File: src/rtl/if_fetch_queue.sv
// Instruction fetch unit with a small in-order queue of fetched words, one outstanding request,
// and redirect handling. Define IF_QUEUE_BYPASS_EN to present a response on the cycle it arrives when the queue is empty.
module if_fetch_queue #(
   parameter logic [31:0] RESET_VECTOR = 32'h60000000,
   parameter int          QUEUE_DEPTH  = 4
) (
   input  logic        clk,
   input  logic        rst,
   input  logic        i_redirect,
   input  logic [31:0] i_redirect_pc,
   input  logic        id_stall,
   output logic [31:0] imem_addr,
   output logic [3:0]  imem_rmask,
   input  logic        imem_resp,
   input  logic [31:0] imem_rdata,
   output logic        o_valid,
   output logic [31:0] o_inst,
   output logic [31:0] o_pc,
   output logic [31:0] o_pc_next
);

   localparam int AW = $clog2(QUEUE_DEPTH);
   localparam int CW = AW + 1;
   localparam logic [CW-1:0] DEPTH_C  = CW'(QUEUE_DEPTH);
   localparam logic [31:0]   RESET_PC = {RESET_VECTOR[31:2], 2'b00};

   typedef enum logic [1:0] {
      IDLE = 2'd0,
      WAIT = 2'd1,
      DROP = 2'd2
   } fetch_state_t;

   fetch_state_t state;

   logic [31:0]   fetch_pc;
   logic [31:0]   req_pc;
   logic [31:0]   inst_q [QUEUE_DEPTH];
   logic [31:0]   pc_q   [QUEUE_DEPTH];
   logic [AW-1:0] head;
   logic [AW-1:0] tail;
   logic [CW-1:0] count;

   logic          issue;
   logic          resp_kept;
   logic          push;
   logic          pop;
   logic          q_valid;
   logic          bypass_hit;
   logic          bypass_take;
   logic [CW-1:0] inflight;
   logic          unused_pc_bits;

   assign unused_pc_bits = ^i_redirect_pc[1:0];

   // A request already in flight in WAIT reserves a queue slot, so a push can never overflow.
   always_comb begin
      resp_kept = (state == WAIT) && imem_resp && !i_redirect;
      inflight  = (state == WAIT) ? CW'(1) : '0;
      issue     = !rst && !i_redirect
                  && ((state == IDLE) || imem_resp)
                  && ((count + inflight) < DEPTH_C);
`ifdef IF_QUEUE_BYPASS_EN
      bypass_hit  = resp_kept && (count == '0);
      bypass_take = bypass_hit && !id_stall;
`else
      bypass_hit  = 1'b0;
      bypass_take = 1'b0;
`endif
      q_valid = (count != '0);
      push    = resp_kept && !bypass_take;
      pop     = q_valid && !id_stall && !i_redirect;
   end

   always_comb begin
      imem_addr  = fetch_pc;
      imem_rmask = issue ? 4'hF : 4'h0;
      o_valid    = q_valid || bypass_hit;
      o_inst     = 32'h0;
      o_pc       = 32'h0;
      if (q_valid) begin
         o_inst = inst_q[head];
         o_pc   = pc_q[head];
      end else if (bypass_hit) begin
         o_inst = imem_rdata;
         o_pc   = req_pc;
      end
      o_pc_next = o_valid ? (o_pc + 32'd4) : 32'h0;
   end

   always_ff @(posedge clk or posedge rst) begin
      if (rst) begin
         state    <= IDLE;
         fetch_pc <= RESET_PC;
         req_pc   <= RESET_PC;
      end else if (i_redirect) begin
         fetch_pc <= {i_redirect_pc[31:2], 2'b00};
         state    <= ((state != IDLE) && !imem_resp) ? DROP : IDLE;
      end else begin
         if (issue) begin
            fetch_pc <= fetch_pc + 32'd4;
            req_pc   <= fetch_pc;
         end
         case (state)
            IDLE: if (issue) state <= WAIT;
            WAIT,
            DROP: if (imem_resp) state <= issue ? WAIT : IDLE;
            default: state <= IDLE;
         endcase
      end
   end

   always_ff @(posedge clk or posedge rst) begin
      if (rst) begin
         head  <= '0;
         tail  <= '0;
         count <= '0;
      end else if (i_redirect) begin
         head  <= '0;
         tail  <= '0;
         count <= '0;
      end else begin
         if (push) tail <= tail + AW'(1);
         if (pop)  head <= head + AW'(1);
         case ({push, pop})
            2'b10:   count <= count + CW'(1);
            2'b01:   count <= count - CW'(1);
            default: count <= count;
         endcase
      end
   end

   // Entry storage needs no reset; outputs are masked whenever the queue is empty.
   always_ff @(posedge clk) begin
      if (push) begin
         inst_q[tail] <= imem_rdata;
         pc_q[tail]   <= req_pc;
      end
   end

endmodule

File: config.mk
export PLATFORM = ihp-sg13g2
export DESIGN_NAME = if_fetch_queue
export DESIGN_NICKNAME = d
export VERILOG_FILES = /design/src/rtl/if_fetch_queue.sv
export SDC_FILE = /design/constraint.sdc
export NUM_CORES = 1
export LEC_CHECK = 0
export BUFFER_PORTS_ARGS = -buffer_cell sg13g2_buf_2
export CORE_ASPECT_RATIO = 0.7
export CORE_MARGIN = 22
export CORE_UTILIZATION = 53
export CTS_BUF_LIST = sg13g2_buf_4 sg13g2_buf_8
export CTS_CLUSTER_SIZE = 5
export DETAILED_ROUTE_END_ITERATION = 10
export GPL_TIMING_DRIVEN = 0
export PLACE_DENSITY = 0.79
export SYNTH_ARGS = -nofsm -noshare
export SYNTH_HDL_FRONTEND = slang
export SYNTH_SLANG_ARGS = --single-unit
export TNS_END_PERCENT = 30
File: constraint.sdc
create_clock -name clk -period 2 [get_ports clk]
set_input_delay 0.4 -clock clk [delete_from_list [all_inputs] [get_ports clk]]
set_output_delay 0.4 -clock clk [all_outputs]
set_load 0.005 [all_outputs]
==> results of run 1 <==
-- area by class of cell --
| type | instances | share of cell area, % |
|---|---|---|
| Sequential cell | 317 | 43.5 |
| Clock buffer | 82 | 5.41 |
| Inverter | 26 | 0.437 |
| Timing Repair Buffer | 350 | 10.9 |
| Tie cell | 254 | 5.16 |
| Multi-Input combinational cell | 709 | 31.2 |
| Buffer | 88 | 3.36 |
-- metal layers --
layer / vias to the layer above / track usage (%) / wire length (µm) / part of all wire, %
Metal1: 5509 / - / - / -
Metal2: 5152 / 25.0 / 31900 / 51
Metal4: 4 / 0.145 / 1610 / 2.6
Metal3: 281 / 18.1 / 28600 / 46
Metal5: - / 0 / 54 / 0.087
-- power groups by stage --
| stage | combinational (mW) | sequential [mW] | clock (mW) |
|---|---|---|---|
| 6_report | 3.05 | 10.4 | 4.83 |
| 5_1_grt | 3.26 | 10.5 | 5.10 |
| 4_1_cts | 2.77 | 10.4 | 4.83 |
| 3_5_place_dp | 2.48 | 10.4 | 0 |
| 3_3_place_gp | 2.37 | 10.4 | 0 |
| 2_1_floorplan | 1.71 | 10.3 | 0 |
-- worst paths after layout --
| path | cells after the start | from | slack [ns] | to |
|---|---|---|---|---|
| worst max-delay path | 12 | head[0]$_DFFE_PP0P_ | -0.54 | o_pc_next[31] |
| worst min register to register | 2 | pc_q[2][30]$_DFFE_PP_ | 0.28 | pc_q[2][30]$_DFFE_PP_ |
| min in group asynchronous | 7 | rst | 1.14 | req_pc[11]$_DFFE_PP0P_ |
| worst max register to register | 9 | imem_addr[2]$_DFFE_PP0P_ | -0.01 | imem_addr[28]$_DFFE_PP0P_ |
| max in group asynchronous | 10 | rst | 0.14 | imem_addr[22]$_DFFE_PP0P_ |
| worst min-delay path | 2 | imem_resp | 0.23 | state[1]$_DFFE_PP0P_ |
-- Yosys cell counts, drive strengths merged, types with 11 or more instances --
cell	instances	area, µm²
dfrbpq	317	15500
mux2	277	5030
buf	91	851
nand2	72	523
and2	63	572
mux4	62	2360
o21ai	43	390
xnor2	40	581
nor2	31	232
inv	26	142
nor3	19	194
nand3	15	136
nor4	15	196
xor2	14	203
nand4	13	142
nor2b	11	99.8
-- worst max-delay path, cell delays in order (launching register included) --
cell      delay [ns]
dfrbpq_2        0.21
buf_16          0.09
buf_16          0.08
mux4_1          0.29
nand4_1         0.16
buf_2           0.13
nor2_2          0.11
nand4_1         0.23
buf_4           0.14
buf_8           0.08
nor3_2          0.07
xor2_1          0.12
buf_2           0.10
-- kinds of logic after synthesis --
kind of cell,Yosys count,synth area share (%)
compound gates,53,1.78
flops,317,56.4
buf+inv,117,3.60
simple gates,263,8.56
mux,339,26.8
other cells,2,0.0527
xor+xnor,54,2.84
-- repair_timing --
item | CTS | global route
setup buffers | 31 | 69
pin swaps | 18 | 25
endpoints found under the setup margin | 133 | 182
resized for setup | 149 | 68
-- state kept, by name, summed over array words and instances (netlist names) --
register   flops
state          2
req_pc        30
imem_addr     30
inst_q       128
head           2
tail           2
count          3
pc_q         120
-- through the flow --
stage               cells  total power [mW]
floorplan            1397              12.0
global placement     1589              12.8
detailed placement   1665              12.9
CTS                  1774              18.0
global route         1826              18.8
finish               1826              18.3
==> results.toml, run 1 <==
[cts]
clk_path_buf_depth = 3
cts_tree = "built"
clk_pin_slew_ns = 0.03
cts-hold-fix-buffers = 0
insertion_delay_ns = 0.33
cts_made_buffers = 81
clockRootBuffer = "buf_8"
cts_sinks = 317
htreeDepth = 4

[cells_and_area]
fillers = 2146
seqCellArea_um2 = 15500
nets = 1896
area_delta_synth_final_pct = 29.7
drive_gt1_share_pct = 23.3
fin_util_pct = 69.5
final_cell_mix = "309 x dfrbpq_1, 277 x mux2_1, 248 x tiehi"
num_antenna_cells = 0
multi_input_area_um2 = 11200
mostFrequentLayoutCell = "dfrbpq_1"
design_area_um2 = 35700

[routing]
first_pass_iters = 4
drc_errors = 0
vias_per_cell = 5.99
ant_nets = 0
wl_per_cell_um = 34.0
routed_wl_um = 62200
dr.first_iter.drc_count = 719
dr_total_vias = 10900

[critical_path]
cp.required_ns = 1.60
cp.arrival_ns = 2.14
worstSetupPathType = "flop to primary output"
crit_path_end_kind = "primary output"
crit_fanout = 8
crit_path_start_kind = "flop"

[global_route]
grt_pass1_vias = 11400
antenna_found_initial = 0
globalRouteOverflowTotal = 0
grt_pass1_wl_um = 89700
grt_max_degree = 17
track_usage_pct = 10.6

[sta]
drv_slew = 0
layout_worst_path_cycle_share_pct = 127
fin_worst_skew_ns = 0.0115
worst_slack_ns = -0.539
worst_slew_pin_slew_ns = 0.515
fmax_ghz = 0.394
hold_violations = 0
rsz0062_at_grt = "yes"
finalSetupViolations = 66
hold_slack_ns = 0.226
drv_fanout = 1
min_period_ns = 2.54
fin_tns_setup_ns = -14.15
relSlewSlack_pct = 79.4

[hold_path]
hold_class = "input port to flop"

[yosys]
synth.yosys.seq_area_share_pct = 56.4
synth_flop_cell = "dfrbpq_1"
syn_inst = 1145
yosys.cell_types.count = 36
syn_avg_cell_area_um2 = 24.1
syn-cell-area_um2 = 27600
synth_seq_cells = 317
yosys_warnings = 1

[floorplanning]
die_area_um2 = 74300
die_h_um = 235
initial_utilization_pct = 53.6
taps = 0
core_area_um2 = 51400
rows = 50
io_pins = 202
die_w_um = 317

[pwr]
p_seq_share_pct = 56.9
power_density_nw_per_um2 = 511
clkPwrFrac_pct = 26.4
peakVddDrop_v = 0.0103
power_leakage_nw = 1280
internal_power_mw = 14.7
combPwrFrac_pct = 16.7
p_switching_mw = 3.55
swShare_pct = 19.4

[place]
place.gp.congestion = 0.497
io_buffers = 192
dp_hpwl_um = 46600
dp_slack_ns = -1.44
place_area_um2 = 31700

[run_status]
outcome = "complete, but fails checks"
violations = "fanout limit, setup timing"

[job]
drv_cap = 0
No activity file was read; power rests on OpenSTA's default activity.
==> run 2: changes to the inputs <==
--- a/config.mk
+++ b/config.mk
@@ -13,7 +13,7 @@
 export CTS_CLUSTER_SIZE = 5
 export DETAILED_ROUTE_END_ITERATION = 10
 export GPL_TIMING_DRIVEN = 0
-export PLACE_DENSITY = 0.79
+export PLACE_DENSITY = 0.8
 export SYNTH_ARGS = -nofsm -noshare
 export SYNTH_HDL_FRONTEND = slang
 export SYNTH_SLANG_ARGS = --single-unit
==> constraint.sdc (replaced) <==
create_clock -name clk -period 2 [get_ports clk]
set_input_delay 0.2 -clock clk [delete_from_list [all_inputs] [get_ports clk]]
set_output_delay 0.2 -clock clk [all_outputs]
set_load 0.01 [all_outputs]
==> results.toml, run 2 (synthesis results as in run 1) <==
[run_status]
outcome = "complete, but fails checks"
violations = "fanout limit, setup timing"

[sta]
fin_worst_skew_ns = 0.0147
drv_slew = 0
min_period_ns = 2.31
rsz0062_at_grt = "yes"
fin_tns_setup_ns = -5.25
hold_violations = 0
drv_fanout = 1
fmax_ghz = 0.433
hold_slack_ns = 0.0454
worst_slack_ns = -0.312
layout_worst_path_cycle_share_pct = 116
worst_slew_pin_slew_ns = 0.353
finalSetupViolations = 25
relSlewSlack_pct = 85.9

[cells_and_area]
largest_register_ffs = 128
fillers = 2234
seqCellArea_um2 = 15500
nets = 1866
multi_input_area_um2 = 11100
reg_top3 = "inst_q: 128 flops, pc_q: 120 flops"
num_antenna_cells = 0
regMostFlops = "inst_q"
area_delta_synth_final_pct = 26.5
final_cell_mix = "314 x dfrbpq_1, 277 x mux2_1, 248 x tiehi"
mostFrequentLayoutCell = "dfrbpq_1"
drive_gt1_share_pct = 21.4

[place]
dp_hpwl_um = 45800
dp_slack_ns = -1.20
io_buffers = 192
place.gp.congestion = 0.496

[critical_path]
cp.required_ns = 1.80
worstSetupPathType = "flop to primary output"
cp.arrival_ns = 2.11
crit_path_start_kind = "flop"
crit_fanout = 8
crit_path_end_kind = "primary output"

[routing]
route.metal3.wl_um = 27700
vias_per_cell = 5.96
ant_nets = 0
dr_total_vias = 10700
metal2Wirelength_um = 30400
routed_wl_um = 59800
wl_metal4_um = 1570
wl_per_cell_um = 33.3
first_pass_iters = 5
drc_errors = 0
dr.first_iter.drc_count = 588

[global_route]
antenna_found_initial = 0
track_usage_pct = 10.4
globalRouteOverflowTotal = 0
grt_pass1_vias = 11400
grt_pass1_wl_um = 88100
grt_max_degree = 17

[job]
drv_cap = 0

[floorplanning]
die_h_um = 235
io_pins = 202
initial_utilization_pct = 53.6
rows = 50
die_area_um2 = 74300
core_area_um2 = 51400
die_w_um = 317
taps = 0

[cts]
clockRootBuffer = "buf_8"
htreeDepth = 4
cts_made_buffers = 81
clk_pin_slew_ns = 0.03
clk_path_buf_depth = 3
insertion_delay_ns = 0.33
cts_tree = "built"
cts_sinks = 317

[hold_path]
hold_class = "input port to flop"

[pwr]
power_density_nw_per_um2 = 519
power_leakage_nw = 1310
peakVddDrop_v = 0.00752
-- run 2: per-stage QoR --
stage | util, % | total power [mW] | cells | area, µm²
floorplan | - | 12.0 | 1397 | 29400
global placement | 60.5 | 12.8 | 1589 | 31100
detailed placement | 61.6 | 13.0 | 1664 | 31700
CTS | 67.0 | 18.0 | 1775 | 34500
global route | 67.8 | 18.6 | 1796 | 34900
finish | 67.8 | 18.1 | 1796 | 34900
-- run 2: critical path, cell delays in order, from the launching register on --
cell	delay (ns)
dfrbpq_2	0.21
buf_16	0.09
buf_16	0.08
mux4_1	0.24
nand4_1	0.13
buf_2	0.13
nor3_2	0.17
nand4_1	0.22
buf_4	0.13
buf_8	0.08
or3_1	0.13
a21oi_2	0.07
buf_2	0.10
-- run 2: worst paths after layout --
path | startpoint | endpoint | slack [ns] | depth (start not counted)
max | head[0]$_DFFE_PP0P_ | o_pc_next[25] | -0.31 | 12
min | i_redirect_pc[2] | imem_addr[2]$_DFFE_PP0P_ | 0.05 | 3
max reg2reg | state[0]$_DFFE_PP0P_ | inst_q[0][8]$_DFFE_PP_ | 0.13 | 7
min reg2reg | pc_q[3][30]$_DFFE_PP_ | pc_q[3][30]$_DFFE_PP_ | 0.29 | 2
max in group asynchronous | rst | count[2]$_DFFE_PP0P_ | 0.45 | 8
min in group asynchronous | rst | req_pc[27]$_DFFE_PP0P_ | 0.93 | 6
-- run 2: cell type report --
cell class,count,area share (%)
clock buffers,82,5.55
plain buffers,89,2.98
tie cells,254,5.29
flip-flops and latches,317,44.6
repair buffers,319,9.42
multi-input cells,709,31.8
inverters,26,0.422
-- run 2: routing by layer --
metal	up-vias	GRT usage [%]	share of wire [%]
Metal1	5431	-	-
Metal3	273	17.8	46
Metal4	8	0.0868	2.6
Metal2	4992	24.2	51
Metal5	-	0	0.18
-- run 2: where the power goes --
part | total [mW] | switching [mW] | internal [mW]
logic | 2.87 | 1.23 | 1.64
registers | 10.4 | 0.460 | 9.92
clock network | 4.82 | 1.82 | 3.00
-- run 2: repair_timing --
action	in CTS	in global routing
setup buffers	29	32
hold endpoints to repair	1	2
hold buffers	1	2
pin swaps	18	20
endpoints found under the setup margin	127	118
resized for setup	117	27
==> run 3: changes to the inputs <==
--- a/config.mk
+++ b/config.mk
@@ -7,13 +7,13 @@
 export LEC_CHECK = 0
 export BUFFER_PORTS_ARGS = -buffer_cell sg13g2_buf_2
 export CORE_ASPECT_RATIO = 0.7
-export CORE_MARGIN = 22
 export CORE_UTILIZATION = 53
 export CTS_BUF_LIST = sg13g2_buf_4 sg13g2_buf_8
 export CTS_CLUSTER_SIZE = 5
 export DETAILED_ROUTE_END_ITERATION = 10
 export GPL_TIMING_DRIVEN = 0
 export PLACE_DENSITY = 0.8
+export SKIP_LAST_GASP = 1
 export SYNTH_ARGS = -nofsm -noshare
 export SYNTH_HDL_FRONTEND = slang
 export SYNTH_SLANG_ARGS = --single-unit
==> constraint.sdc (replaced) <==
create_clock -name clk -period 2.1 [get_ports clk]
set_input_delay 0.21 -clock clk [delete_from_list [all_inputs] [get_ports clk]]
set_output_delay 0.21 -clock clk [all_outputs]
set_load 0.01 [all_outputs]
==> results.toml, run 3 (synthesis results as in run 1) <==
[routing]
vias_per_cell = 5.93
first_pass_iters = 4
wl_metal4_um = 1490
wl_per_cell_um = 33.0
drc_errors = 0
dr_total_vias = 10600
route.metal3.wl_um = 27900
metal2Wirelength_um = 29500
dr.first_iter.drc_count = 560
ant_nets = 0
routed_wl_um = 58900

[cells_and_area]
regMostFlops = "inst_q"
design_area_um2 = 34400
area_delta_synth_final_pct = 24.9
num_antenna_cells = 0
reg_top3 = "inst_q: 128 flops, pc_q: 120 flops"
final_cell_mix = "316 x dfrbpq_1, 277 x mux2_1, 248 x tiehi"
fillers = 2307
drive_gt1_share_pct = 20.6
multi_input_area_um2 = 11100
nets = 1855
seqCellArea_um2 = 15500
largest_register_ffs = 128
mostFrequentLayoutCell = "dfrbpq_1"

[sta]
drv_slew = 0
worst_slew_pin_slew_ns = 0.492
rsz0062_at_grt = "yes"
layout_worst_path_cycle_share_pct = 106
fin_worst_skew_ns = 0.00642
drv_fanout = 1
relSlewSlack_pct = 80.4
fmax_ghz = 0.447
min_period_ns = 2.24
hold_violations = 0
finalSetupViolations = 27
worst_slack_ns = -0.136

[place]
place_area_um2 = 31700
dp_hpwl_um = 44600
dp_slack_ns = -1.15
place.gp.congestion = 0.509
io_buffers = 192

[cts]
cts-hold-fix-buffers = 0
insertion_delay_ns = 0.33
clk_path_buf_depth = 3
cts_made_buffers = 81
htreeDepth = 4
cts_sinks = 317
clk_pin_slew_ns = 0.03
clockRootBuffer = "buf_8"
cts_tree = "built"

[global_route]
grt_max_degree = 17
track_usage_pct = 11.0
grt_pass1_vias = 11400
antenna_found_initial = 0
globalRouteOverflowTotal = 0
grt_pass1_wl_um = 87800

[critical_path]
crit_fanout = 8
cp.required_ns = 1.89
cp.arrival_ns = 2.03
crit_path_start_kind = "flop"
worstSetupPathType = "flop to primary output"
crit_path_end_kind = "primary output"

[floorplanning]
die_area_um2 = 69400
die_w_um = 308
die_h_um = 226
io_pins = 202
core_area_um2 = 51400
taps = 0
rows = 50
initial_utilization_pct = 53.6

[pwr]
peakVddDrop_v = 0.00566
power_density_nw_per_um2 = 497
power_leakage_nw = 1310

[hold_path]
hold_class = "input port to flop"

[run_status]
violations = "fanout limit, setup timing"
outcome = "complete, but fails checks"

[job]
drv_cap = 0
[run 3: cell count changes in the layout (fill, tap and decap cells not counted), sizes merged]
cell | before | now
buf | 487 | 479
dlygate4sd3 | 3 | 0
[run 3: cell type report]
cell class                      count  share of cell area, %
Sequential cell                   317                   45.1
Multi-Input combinational cell    709                   32.1
Timing Repair Buffer              308                   8.82
Clock buffer                       82                   5.62
Tie cell                          254                   5.36
Buffer                             89                   2.53
Inverter                           26                  0.427
[run 3: stage by stage]
| stage | cells | util [%] | TNS [ns] | hold slack, ns | power [mW] |
|---|---|---|---|---|---|
| 2_1_floorplan | 1397 | - | 0 | 0.262 | 11.5 |
| 5_1_grt | 1785 | 66.9 | -8.71 | 0.00816 | 17.6 |
| 3_5_place_dp | 1665 | 61.6 | -49.55 | 0.277 | 12.4 |
| 3_3_place_gp | 1589 | 60.5 | -62.05 | 0.271 | 12.2 |
| 6_report | 1785 | 66.9 | -1.81 | 0.0368 | 17.1 |
| 4_1_cts | 1772 | 66.6 | -3.32 | 0.0150 | 17.0 |
[run 3: report_power, final]
part           internal, mW  switching, mW
logic                  1.48           1.13
registers              9.45          0.442
clock network          2.86           1.74
total                  13.8           3.31
[run 3: repair_timing]
action | CTS | global route
pin swaps | 10 | 17
setup buffers | 26 | 16
endpoints found under the hold margin | 0 | 0
setup endpoints to repair | 94 | 85
resized for setup | 80 | 17
[run 3: worst paths after layout]
| check | slack [ns] | end | cells after the start | from |
|---|---|---|---|---|
| setup / recovery | -0.14 | o_pc_next[25] | 12 | head[0]$_DFFE_PP0P_ |
| hold / removal | 0.04 | state[1]$_DFFE_PP0P_ | 2 | imem_resp |
| setup reg to reg | -0.06 | imem_addr[28]$_DFFE_PP0P_ | 9 | imem_addr[5]$_DFFE_PP0P_ |
| hold reg to reg | 0.28 | pc_q[2][29]$_DFFE_PP_ | 2 | pc_q[2][29]$_DFFE_PP_ |
| max in group asynchronous | 0.55 | count[1]$_DFFE_PP0P_ | 8 | rst |
| min in group asynchronous | 0.92 | req_pc[12]$_DFFE_PP0P_ | 6 | rst |
[run 3: metal layers]
metal,global-route usage (%),up-vias,part of all wire [%]
Metal5,0,-,0.046
Metal4,0.208,4,2.5
Metal3,19.2,231,47
Metal2,25.2,4944,50
Metal1,-,5411,-
[run 3: critical path, cell delays in order (launching register included)]
cell	delay, ns
dfrbpq_2	0.21
buf_8	0.10
buf_8	0.10
mux4_1	0.24
nand4_1	0.15
buf_2	0.13
nor2_2	0.13
nand4_1	0.14
buf_4	0.11
buf_8	0.08
or3_1	0.15
a21oi_2	0.07
buf_2	0.10
